$ cat src/rtl/sr_ff_bank.sv
// Bank of WIDTH independent set/reset flip-flops with registered complement,
// per-cycle conflict flag, saturating conflict counter and per-bit change flags.
module sr_ff_bank #(
  parameter int                 WIDTH         = 8,
  parameter int                 CONFLICT_MODE = 0,
  parameter logic [WIDTH-1:0]   RESET_VALUE   = '0,
  parameter int                 CNT_W         = 8
) (
  input  logic             clk,
  input  logic             rst,
  input  logic             en,
  input  logic [WIDTH-1:0] s,
  input  logic [WIDTH-1:0] r,
  input  logic             clr_cnt,
  output logic [WIDTH-1:0] q,
  output logic [WIDTH-1:0] qb,
  output logic             conflict,
  output logic [CNT_W-1:0] conflict_cnt,
  output logic [WIDTH-1:0] changed
);

  // Out-of-range modes fall back to hold.
  localparam int MODE = (CONFLICT_MODE < 0 || CONFLICT_MODE > 3) ? 0 : CONFLICT_MODE;

  logic [WIDTH-1:0] r_q;
  logic [WIDTH-1:0] r_qb;
  logic [WIDTH-1:0] r_changed;
  logic             r_conflict;
  logic [CNT_W-1:0] r_cnt;

  logic [WIDTH-1:0] w_q_next;
  logic             w_conflict;
  logic             w_cnt_sat;

  assign w_conflict = en & (|(s & r));
  assign w_cnt_sat  = (r_cnt == {CNT_W{1'b1}});

  // NOTE: every variable driven here gets a default first, so no path leaves it
  // unassigned and no latch is inferred.
  always_comb begin
    w_q_next = r_q;
    if (en) begin
      for (int i = 0; i < WIDTH; i++) begin
        unique case ({s[i], r[i]})
          2'b10: w_q_next[i] = 1'b1;
          2'b01: w_q_next[i] = 1'b0;
          2'b11: begin
            if (MODE == 1)      w_q_next[i] = 1'b1;
            else if (MODE == 2) w_q_next[i] = 1'b0;
            else if (MODE == 3) w_q_next[i] = ~r_q[i];
            else                w_q_next[i] = r_q[i];
          end
          default: w_q_next[i] = r_q[i];
        endcase
      end
    end
  end

  // NOTE: state is updated with non-blocking assignments so every register
  // samples the pre-edge values, independent of statement order.
  always_ff @(posedge clk or posedge rst) begin
    if (rst) begin
      r_q        <= RESET_VALUE;
      r_qb       <= ~RESET_VALUE;
      r_changed  <= '0;
      r_conflict <= 1'b0;
      r_cnt      <= '0;
    end else begin
      r_q        <= w_q_next;
      r_qb       <= ~w_q_next;
      r_changed  <= en ? (w_q_next ^ r_q) : '0;
      r_conflict <= w_conflict;
      if (clr_cnt)
        r_cnt <= '0;
      else if (w_conflict && !w_cnt_sat)
        r_cnt <= r_cnt + 1'b1;
    end
  end

  assign q            = r_q;
  assign qb           = r_qb;
  assign changed      = r_changed;
  assign conflict     = r_conflict;
  assign conflict_cnt = r_cnt;

endmodule
$ cat config.mk
export PLATFORM = ihp-sg13g2
export DESIGN_NAME = sr_ff_bank
export DESIGN_NICKNAME = d
export VERILOG_FILES = /design/src/rtl/sr_ff_bank.sv
export SDC_FILE = /design/constraint.sdc
export NUM_CORES = 1
export LEC_CHECK = 0
export BUFFER_PORTS_ARGS = -buffer_cell sg13g2_buf_1
export CAP_MARGIN = 10
export CELL_PAD_IN_SITES_DETAIL_PLACEMENT = 1
export CELL_PAD_IN_SITES_GLOBAL_PLACEMENT = 1
export CORE_UTILIZATION = 36
export CTS_BUF_LIST = sg13g2_buf_4 sg13g2_buf_8 sg13g2_buf_16
export DETAILED_ROUTE_END_ITERATION = 8
export PLACE_DENSITY_LB_ADDON = 0.12
export SLEW_MARGIN = 20
export SYNTH_ARGS = -nofsm -noshare
export SYNTH_HDL_FRONTEND = slang
export SYNTH_SLANG_ARGS = --single-unit
$ cat constraint.sdc
create_clock -name clk -period 1.2 [get_ports clk]
set_input_delay 0.36 -clock clk [delete_from_list [all_inputs] [get_ports clk]]
set_output_delay 0.36 -clock clk [all_outputs]
set_load 0.02 [all_outputs]
Word level (Yosys, flattened, before mapping). Index checks and enable logic that the tools add are counted.

Reductions and logical operators: 4. Bitwise operators: 4. Eq/ne operators: 17. $add $sub $neg: 1. Mux-type cells: 12.

Operators by type and width (count): $mux 8 (4); $eq 2x1->1 const B (8); $eq 2x2->1 const B (8); $pmux 1 s2 (8); $add 8x1->8 const B (1); $and 8x8->8 (1); $eq 8x8->1 const B (1); $not 8->8 (1); $reduce_or 8->1 (1); $xor 8x8->8 (1); $reduce_bool 2->1 (1); $and 1x1->1 (1); $logic_and 1x1->1 (1); $logic_not 1->1 (1).

Word-level logic and storage cells: 43. Register bits: 33. Input port bits: 20. Output and inout port bits: 33.

Longest topological paths before layout. Gate-level depths: netlist of run 1.

Word-level depth: 6. Depth in mapped cells: 5. Mapped depth without buffers: 4.

Least setup slack after synthesis of run 1. OpenSTA, ideal clock, no wires.

Kind: input -> register. From: in s[0]. To: reg r_cnt[4], in the netlist conflict_cnt[4]. Setup time: 0.122 ns. Buffers on the path: 1. Required time: 1.078 ns. Arrival: 0.957 ns. Slack: 0.121 ns. Stages: 5. Cells stage by stage: a22oi_1 -> and4_1 -> buf_4 -> nor4_1 -> mux2_1.

Cells in the longest elaborated chain, start to end: 5.

Ends and longest elaborated chain: start: declaration (line 12) `input logic [WIDTH-1:0] s,`; $and 8x8->8 (line 35) `assign w_conflict = en & (|(s & r));`; $reduce_or 8->1 (line 35); $and 1x1->1 (line 35); $logic_and 1x1->1 (line 75) `else if (w_conflict && !w_cnt_sat)`; $reduce_bool 2->1 (no source line); end signal: assignment (line 76) `r_cnt <= r_cnt + 1'b1;`; end: declaration (line 29) `logic [CNT_W-1:0] r_cnt;`.

Every way passes these cells. A chain may end at the register's enable or synchronous reset.

Final worst setup path of run 1.
From: reg r_cnt[3], in the netlist conflict_cnt[3]. To: reg r_cnt[1], in the netlist conflict_cnt[1].

Cells in the longest elaborated chain, start to end: 4.

Ends and longest elaborated chain: $eq 8x8->1 (line 36) `assign w_cnt_sat = (r_cnt == {CNT_W{1'b1}});`; $logic_not 1->1 (line 75); $logic_and 1x1->1 (line 75); $reduce_bool 2->1 (no source line).

Every way passes these cells.

==> results of run 1 <==
==> cell usage in the layout, fill, tap and decap left out <==
cell,netlist,final
nor3_1,2,2
nor2b_1,6,6
or3_2,1,1
buf_4,1,11
and4_1,2,2
inv_1,12,19
nor4_1,3,3
nand4_1,4,4
dfrbpq_1,33,33
a221oi_1,1,1
mux2_1,6,6
nand3_1,5,5
buf_1,1,80
nand2_1,2,2
o21ai_1,16,16
xor2_1,8,8
a21oi_1,9,9
nor2_1,9,9
a22oi_1,4,4
==> per-layer routing <==
| metal | track usage | share of wire |
|---|---|---|
| Metal2 | 0.150 | 0.58 |
| Metal3 | 0.0877 | 0.42 |
| Metal4 | 0 | 0.0050 |
| Metal5 | 0 | 0 |
==> cell families (layout without fill, tap and decap cells) <==
family | count (synthesis) | after routing
multiplexers | 6 | 6
flip-flops | 33 | 33
XOR/XNOR | 8 | 8
AND/OR/NAND/NOR | 34 | 34
buffers and inverters | 16 | 110
AO/OA/AOI/OAI | 30 | 30
==> final cells by class <==
class	instances	area, sq um	share of cell area
sequential	33	1620	0.492
multi-input combinational	78	827	0.252
timing repair buffer	82	610	0.185
clock buffer	9	131	0.0397
inverter	12	65.3	0.0199
clock inverter	7	38.1	0.0116
==> through the flow <==
stage	util	instance area, sq um	instances	power (mW)	setup TNS (ps)
3_3_place_gp	0.470	3120	205	1.98	-84.1
6_report	0.496	3290	221	2.55	0
2_1_floorplan	-	2550	127	1.85	0
4_1_cts	0.496	3290	221	2.57	0
3_5_place_dp	0.470	3120	205	2.00	-253
5_1_grt	0.496	3290	221	2.65	0
==> registers in the layout (all words and copies together) (netlist names) <==
| register | cells |
|---|---|
| conflict | 1 |
| conflict_cnt | 8 |
| q | 8 |
| qb | 8 |
| changed | 8 |
==> critical path: stages, from the launching register on <==
cell	delay (ps)
dfrbpq_1	260
nand4_1	140
nor2_1	230
or3_2	170
mux2_1	160
==> worst max-delay path by stage <==
stage	to	slack, ps	depth (start not counted)
after CTS	conflict_cnt[1]	140	4
after detailed placement	conflict_cnt[4]	-90	5
final	conflict_cnt[1]	130	4
after global placement	conflict_cnt[1]	-40	5
after floorplan	changed[0]	60	1
after global routing	conflict_cnt[1]	50	4
==> power groups by stage <==
stage / Clock, mW / Combinational, mW / Sequential [mW]
4_1_cts: 0.587 / 0.325 / 1.66
3_3_place_gp: 0 / 0.315 / 1.67
2_1_floorplan: 0 / 0.118 / 1.73
3_5_place_dp: 0 / 0.324 / 1.67
5_1_grt: 0.632 / 0.349 / 1.67
6_report: 0.573 / 0.317 / 1.66
==> key figures, run 1 <==
Run status
  – Status: completed

CTS
  – Clock tree buffer depth: 2
  – CTS Root Cell: buf_4
  – Clk slew on worst S/H paths: 40 ps
  – CTS tree: done
  – Clock latency on the worst-skew pair: 220 ps
  – CTS Sinks: 33
  – PostCTS Resize Cnt: 0
  – Num CTS Buffers: 9
  – Post-CTS setup buffer count: 0
  – Htree depth: 3
  – CTS Hold Bufs: 0

Place
  – Port-buffer cells: 52
  – Routability cong.: 0.499
  – Detailed Place HPWL: 4410 um
  – Pre-CTS WS: -85.5 ps

Synth
  – Register bit total from synthesis: 33
  – Synthesized area: 2550 sq um
  – Xor-xnor portion of the synthesized cell area: 0.0456
  – Syn Inst Count: 127
  – Post-synth top area cell: dfrbpq_1
  – Simple-Gate Fraction of Synth Area: 0.125
  – Yosys top cell area share: 0.634
  – Post-synthesis compound-gate area fraction: 0.112
  – Count leader, synth: dfrbpq_1
  – Most used DFF post-synth: dfrbpq_1
  – Main combinational cell family by area after synthesis: simple AND/OR/NAND/NOR gates
  – Register area share after synthesis: 0.634
  – Synth warnings: 1
  – Avg Inst Size Synth: 20.1 sq um
  – Mux cell area share after synthesis: 0.0427
  – Distinct cells, synth: 20
  – Synth Net Count: 147
  – Top post-synthesis cells by area: dfrbpq_1 (63%), o21ai_1 (5.7%), xor2_1 (4.6%)
  – Top cells by count, synth: dfrbpq_1 (33), o21ai_1 (16), inv_1 (12)

Power
  – Switching part of the total: 0.206
  – Maximum vdd ir drop: 3600 uV
  – Clock power share: 0.225
  – Comb power frac: 0.124
  – Power Dens Cells: 775 nW/um^2
  – Reg power frac: 0.651
  – Net Switching: 0.524 mW
  – Power Internal: 2.02 mW
  – Pleak: 198 nW

Detailed routing
  – Routed length on Metal4: 28 um
  – Avg Vias per Cell: 5.47
  – Iteration-0 DRC count of the detailed router: 62
  – Metal3 routed WL: 2340 um
  – Avg WL per Cell: 25.3 um
  – Vias post-DR: 1208
  – Number of antenna-violating nets in the routed design: 0
  – Routed WL: 5600 um
  – Drt first pass iters: 4
  – # DRC: 0
  – WL Metal2: 3240 um

Global routing
  – Total track usage: 0.0575
  – Vias in the first global route: 1282
  – First-pass GRT wire length: 8740 um
  – Remaining Overflow, GRT: 0
  – Largest net degree at the start of global routing: 9
  – Initial antenna violation count: 0

Worst setup path
  – R2R setup slack: 130 ps
  – Critical path data arrival time: 1170 ps
  – CP Data Required Time: 1300 ps
  – Worst reg2reg path endpoint: conflict_cnt[1]
  – RR Startpoint: conflict_cnt[3]
  – Setup crit end kind: flip-flop
  – Worst setup SP type: flip-flop
  – Max FO, Critical Path: 7
  – R2R depth: 4
  – Crit. Startpoint: conflict_cnt[3]
  – Kind of critical path: reg -> reg

Job
  – Max-cap violations: 0

Final layout
  – Share of cells above drive strength 1: 0.0543
  – Fillers: 492
  – Final Net Count: 236
  – Layout area overhead: 29.0%
  – Diodes inserted: 0

Timing
  – Worst slew pin tran: 246 ps
  – Max Freq: 0.936 GHz
  – Fin. Hold Viols: 0
  – RSZ-0062 raised after global routing: false
  – Worst Skew: 7.17 ps
  – Hold_ws: 306 ps
  – Fin crit period: 1070 ps
  – Relative slew slack: 0.902
  – Setup slack after layout: 132 ps
  – Pins Over Slew Limit: 0
  – # setup viols final: 0
  – Period utilisation layout: 0.890
  – Max-fanout violation count: 0

Floorplan
  – Full die area: 14200 sq um
  – Core ar.: 6630 sq um
  – Tap cells: 0
  – FP Rows: 21
  – Die width: 119 um
  – Die height: 119 um
  – Starting Density: 0.385
  – I/O pin count: 53

Min path
  – Hold Path End: changed[1]
  – Hold wc startpoint: q[1]
  – Hold Path Cell Cnt: 1
  – Tightest Hold Check Type: reg -> reg
No activity file was read; power rests on OpenSTA's default activity.
==> run 2: changes to the inputs <==
--- a/config.mk
+++ b/config.mk
@@ -9,6 +9,7 @@
 export CAP_MARGIN = 10
 export CELL_PAD_IN_SITES_DETAIL_PLACEMENT = 1
 export CELL_PAD_IN_SITES_GLOBAL_PLACEMENT = 1
+export CORE_ASPECT_RATIO = 1.25
 export CORE_UTILIZATION = 36
 export CTS_BUF_LIST = sg13g2_buf_4 sg13g2_buf_8 sg13g2_buf_16
 export DETAILED_ROUTE_END_ITERATION = 8
==> key figures, run 2 (same netlist as run 1, synthesis figures left out) <==
Run status
  – Status: completed

Global routing
  – Initial antenna violation count: 0 (unchanged)
  – First-pass GRT wire length: 8950 um (+2.4%)
  – Vias in the first global route: 1263 (-1.5%)
  – Largest net degree at the start of global routing: 9 (unchanged)
  – Remaining Overflow, GRT: 0 (unchanged)
  – Total track usage: 0.0604 (+0.00288)

Worst setup path
  – Critical path data arrival time: 1200 ps (+30 ps)
  – R2R depth: 4 (unchanged)
  – Setup crit end kind: flip-flop
  – Worst setup SP type: primary input
  – R2R setup slack: 150 ps (+20 ps)
  – Kind of critical path: in -> reg
  – RR Startpoint: conflict_cnt[3]
  – Max FO, Critical Path: 7 (unchanged)
  – CP Data Required Time: 1310 ps (about the same)
  – Worst reg2reg path endpoint: conflict_cnt[1]

Timing
  – Pins Over Slew Limit: 0 (unchanged)
  – Fin. Hold Viols: 0 (unchanged)
  – # setup viols final: 0 (unchanged)
  – Worst Skew: 2.83 ps (-4.34 ps)
  – Setup slack after layout: 117 ps (-15.2 ps)
  – Relative slew slack: 0.906 (+0.00455)
  – Period utilisation layout: 0.903 (+0.0126)
  – Max Freq: 0.923 GHz (-1.4%)
  – Max-fanout violation count: 0 (unchanged)
  – RSZ-0062 raised after global routing: false
  – Setup TNS Final: 0 ps (unchanged)
  – Fin crit period: 1080 ps (+15.1 ps)
  – Worst slew pin tran: 235 ps (-11.4 ps)

Floorplan
  – Starting Density: 0.375 (-0.00924)
  – Core ar.: 6790 sq um (+2.5%)
  – Tap cells: 0 (unchanged)
  – FP Rows: 24 (+14%)
  – Die width: 110 um (-7.5%)
  – I/O pin count: 53 (unchanged)
  – Die height: 129 um (+8.3%)
  – Full die area: 14200 sq um (+0.26%)

Place
  – Port-buffer cells: 52 (unchanged)
  – Placed insts: 204 (-0.49%)
  – Detailed Place HPWL: 4730 um (+7.2%)
  – Post-DP Area: 3100 sq um (-0.52%)
  – Pre-CTS WS: -129 ps (-43.2 ps)
  – Routability cong.: 0.500 (+0.20%)

Min path
  – Hold Path Cell Cnt: 1 (unchanged)
  – Hold wc startpoint: q[2]
  – Hold Path End: changed[2]
  – Tightest Hold Check Type: reg -> reg

CTS
  – Clock latency on the worst-skew pair: 230 ps (about the same)
  – CTS Hold Bufs: 0 (unchanged)
  – Htree depth: 3 (unchanged)
  – Clock tree buffer depth: 2 (unchanged)
  – CTS tree: done
  – PostCTS Resize Cnt: 0 (unchanged)
  – Post-CTS setup buffer count: 0 (unchanged)
  – CTS Root Cell: buf_4
  – Num CTS Buffers: 9 (unchanged)
  – Clk slew on worst S/H paths: 40 ps (about the same)
  – CTS Sinks: 33 (unchanged)

Detailed routing
  – Iteration-0 DRC count of the detailed router: 64 (+3.2%)
  – # DRC: 0 (unchanged)
  – Avg WL per Cell: 26.9 um (+5.9%)
  – Number of antenna-violating nets in the routed design: 0 (unchanged)
  – Vias post-DR: 1182 (-2.2%)
  – Metal3 routed WL: 2250 um (-3.6%)
  – Avg Vias per Cell: 5.37 (-1.7%)
  – Routed WL: 5910 um (+5.5%)
  – WL Metal2: 3620 um (+12%)
  – Drt first pass iters: 4 (unchanged)
  – Routed length on Metal4: 32 um (+14%)

Power
  – Final Total Pwr: 2.55 mW (about the same)
  – Power Dens Cells: 778 nW/um^2 (+0.46%)
  – Pleak: 212 nW (+6.8%)
  – Maximum vdd ir drop: 6570 uV (+82%)

Final layout
  – Final instance area: 3270 sq um (-0.50%)
  – Most common cell after layout, fill and taps aside: buf_1
  – Diodes inserted: 0 (unchanged)
  – Layout area overhead: 28.3%
  – Fillers: 485 (-1.4%)
  – Share of cells above drive strength 1: 0.0591 (+0.00479)
  – Finished Layout Cells: 220 (-0.45%)
  – FF+latch area: 1620 sq um (unchanged)
  – Final Net Count: 235 (-0.42%)
  – Most frequent cells in the layout: buf_1 (78), dfrbpq_1 (33), inv_1 (19)
  – Multi-input gate area: 827 sq um (unchanged)

Job
  – Max-cap violations: 0 (unchanged)
-- run 2: through the flow --
stage | hold WS [ps] | utilization
after floorplan | 335 | -
after global placement | 283 | 0.457
after detailed placement | 296 | 0.457
after CTS | 308 | 0.482
after global routing | 317 | 0.482
final | 305 | 0.482
-- run 2: worst max-delay path by stage --
stage	slack (ps)	cells past startpoint	start	to
floorplan	60	1	rst	changed[0]
global placement	-80	5	s[0]	conflict_cnt[3]
detailed placement	-130	5	s[0]	conflict_cnt[5]
CTS	100	5	s[0]	conflict_cnt[5]
global route	30	3	conflict_cnt[0]	conflict_cnt[5]
finish	120	5	s[0]	conflict_cnt[5]
-- run 2: power breakdown --
group	internal, mW	total (mW)	switching (mW)
registers	1.62	1.66	0.0414
logic	0.113	0.316	0.203
clock network	0.292	0.573	0.281
-- run 2: cell type report --
cell class | count | share of cell area
Inverter | 12 | 0.0200
Clock inverter | 7 | 0.0116
Sequential cell | 33 | 0.494
Timing Repair Buffer | 81 | 0.181
Clock buffer | 9 | 0.0399
Multi-Input combinational cell | 78 | 0.253
-- run 2: worst max-delay path, cell delays in order --
cell,delay (ps)
buf_1,70
a22oi_1,110
and4_1,190
nor4_1,250
mux2_1,210
-- run 2: layer usage --
metal,vias to the layer above,share of wire,GRT usage
Metal3,10,0.38,0.0823
Metal5,-,0,0
Metal2,519,0.61,0.173
Metal1,653,-,-
Metal4,0,0.0054,0
==> run 3: changes to the inputs <==
--- a/config.mk
+++ b/config.mk
@@ -14,6 +14,7 @@
 export CTS_BUF_LIST = sg13g2_buf_4 sg13g2_buf_8 sg13g2_buf_16
 export DETAILED_ROUTE_END_ITERATION = 8
 export PLACE_DENSITY_LB_ADDON = 0.12
+export RECOVER_POWER = 25
 export SLEW_MARGIN = 20
 export SYNTH_ARGS = -nofsm -noshare
 export SYNTH_HDL_FRONTEND = slang
==> key figures, run 3 (same netlist as run 1, synthesis figures left out) <==
Run status
  – Status: completed

Place
  – Pre-CTS WS: -129 ps (unchanged)
  – Detailed Place HPWL: 4730 um (unchanged)
  – Port-buffer cells: 52 (unchanged)
  – Routability cong.: 0.500 (unchanged)

Worst setup path
  – CP Data Required Time: 1310 ps (about the same)
  – Setup crit end kind: flip-flop
  – Critical path data arrival time: 1200 ps (about the same)
  – Slowest stage cell, crit path: nor4_1
  – R2R setup slack: 150 ps (about the same)
  – WP buf/inv: 1 (unchanged)
  – Worst setup SP type: primary input
  – Cell Chain, Critical Path: buf_1 -> a22oi_1 -> and4_1 -> nor4_1 -> mux2_1
  – CP top delay family: simple AND/OR/NAND/NOR gates
  – RR Startpoint: conflict_cnt[3]
  – Max FO, Critical Path: 7 (unchanged)
  – Worst reg2reg path endpoint: conflict_cnt[1]
  – CP max stage delay: 250 ps (about the same)
  – R2R depth: 4 (unchanged)
  – Kind of critical path: in -> reg

Floorplan
  – I/O pin count: 53 (unchanged)
  – Tap cells: 0 (unchanged)
  – FP Rows: 24 (unchanged)
  – Die height: 129 um (unchanged)
  – Full die area: 14200 sq um (unchanged)
  – Die width: 110 um (unchanged)
  – Core ar.: 6790 sq um (unchanged)
  – Starting Density: 0.375 (unchanged)

Power
  – Power Dens Cells: 779 nW/um^2 (about the same)
  – Maximum vdd ir drop: 6570 uV (about the same)
  – Pleak: 212 nW (+0.31%)

CTS
  – Clk slew on worst S/H paths: 40 ps (about the same)
  – CTS Hold Bufs: 0 (unchanged)
  – Clock latency on the worst-skew pair: 230 ps (about the same)
  – Num CTS Buffers: 9 (unchanged)
  – CTS Root Cell: buf_4
  – CTS tree: done
  – Post-CTS setup buffer count: 0 (unchanged)
  – PostCTS Resize Cnt: 0 (unchanged)
  – Htree depth: 3 (unchanged)
  – Clock tree buffer depth: 2 (unchanged)
  – CTS Sinks: 33 (unchanged)

Detailed routing
  – Iteration-0 DRC count of the detailed router: 63 (-1.6%)
  – Avg Vias per Cell: 5.38 (+0.17%)
  – Avg WL per Cell: 26.9 um (about the same)
  – Routed WL: 5910 um (about the same)
  – Vias post-DR: 1184 (+0.17%)
  – Number of antenna-violating nets in the routed design: 0 (unchanged)
  – Drt first pass iters: 4 (unchanged)
  – # DRC: 0 (unchanged)

Min path
  – Hold Path End: changed[2]
  – Hold wc startpoint: q[2]
  – Hold Path Cell Cnt: 1 (unchanged)
  – Tightest Hold Check Type: reg -> reg

Timing
  – RSZ-0062 raised after global routing: false
  – # setup viols final: 0 (unchanged)
  – Fin crit period: 1080 ps (+0.221 ps)
  – Worst Skew: 2.84 ps (+0.0148 ps)
  – Setup slack after layout: 117 ps (-0.221 ps)
  – Max-fanout violation count: 0 (unchanged)
  – Period utilisation layout: 0.903 (about the same)
  – Relative slew slack: 0.906 (about the same)
  – Setup TNS Final: 0 ps (unchanged)
  – Pins Over Slew Limit: 0 (unchanged)
  – Hold_ws: 305 ps (unchanged)
  – Max Freq: 0.923 GHz (about the same)
  – Worst slew pin tran: 236 ps (+1.22 ps)
  – Fin. Hold Viols: 0 (unchanged)

Job
  – Max-cap violations: 0 (unchanged)

Final layout
  – Layout area overhead: 28.2%
  – Most common cell after layout, fill and taps aside: buf_1
  – Diodes inserted: 0 (unchanged)
  – Share of cells above drive strength 1: 0.0500 (-0.00909)
  – Most frequent cells in the layout: buf_1 (80), dfrbpq_1 (33), inv_1 (19)
  – Final Net Count: 235 (unchanged)
  – Final Util: 0.481 (-0.000535)

Global routing
  – Remaining Overflow, GRT: 0 (unchanged)
  – Largest net degree at the start of global routing: 9 (unchanged)
  – Vias in the first global route: 1263 (unchanged)
  – First-pass GRT wire length: 8950 um (unchanged)
  – Initial antenna violation count: 0 (unchanged)
  – Total track usage: 0.0604 (unchanged)
-- run 3: through the flow --
step	std cells	total power [mW]	area (sq um)
after floorplan	127	1.85	2550
after global placement	204	1.98	3100
after detailed placement	204	2.00	3100
after CTS	220	2.57	3270
after global routing	220	2.65	3270
final	220	2.55	3270
-- run 3: layout make-up --
| type | count | area (sq um) |
|---|---|---|
| clock inverters | 7 | 38.1 |
| multi-input cells | 78 | 827 |
| repair buffers | 81 | 590 |
| inverters | 12 | 65.3 |
| flip-flops and latches | 33 | 1620 |
| fillers | 483 | 3530 |
| clock buffers | 9 | 131 |
-- run 3: report_power, final --
group	total, mW	switching [mW]	internal, mW
Clock	0.573	0.281	0.292
Combinational	0.315	0.203	0.112
Sequential	1.66	0.0414	1.62
-- run 3: worst max-delay path by stage --
stage | start | end | slack, ps | depth (start not counted)
3_3_place_gp | s[0] | conflict_cnt[3] | -80 | 5
3_5_place_dp | s[0] | conflict_cnt[5] | -130 | 5
4_1_cts | s[0] | conflict_cnt[5] | 100 | 5
5_1_grt | conflict_cnt[0] | conflict_cnt[5] | 30 | 3
2_1_floorplan | rst | changed[0] | 60 | 1
6_report | s[0] | conflict_cnt[5] | 120 | 5
-- run 3: layer usage --
metal / track usage / up-vias / routed length, um
Metal5: 0 / - / 0
Metal2: 0.173 / 520 / 3620
Metal3: 0.0823 / 10 / 2260
Metal1: - / 654 / -
Metal4: 0 / 0 / 32
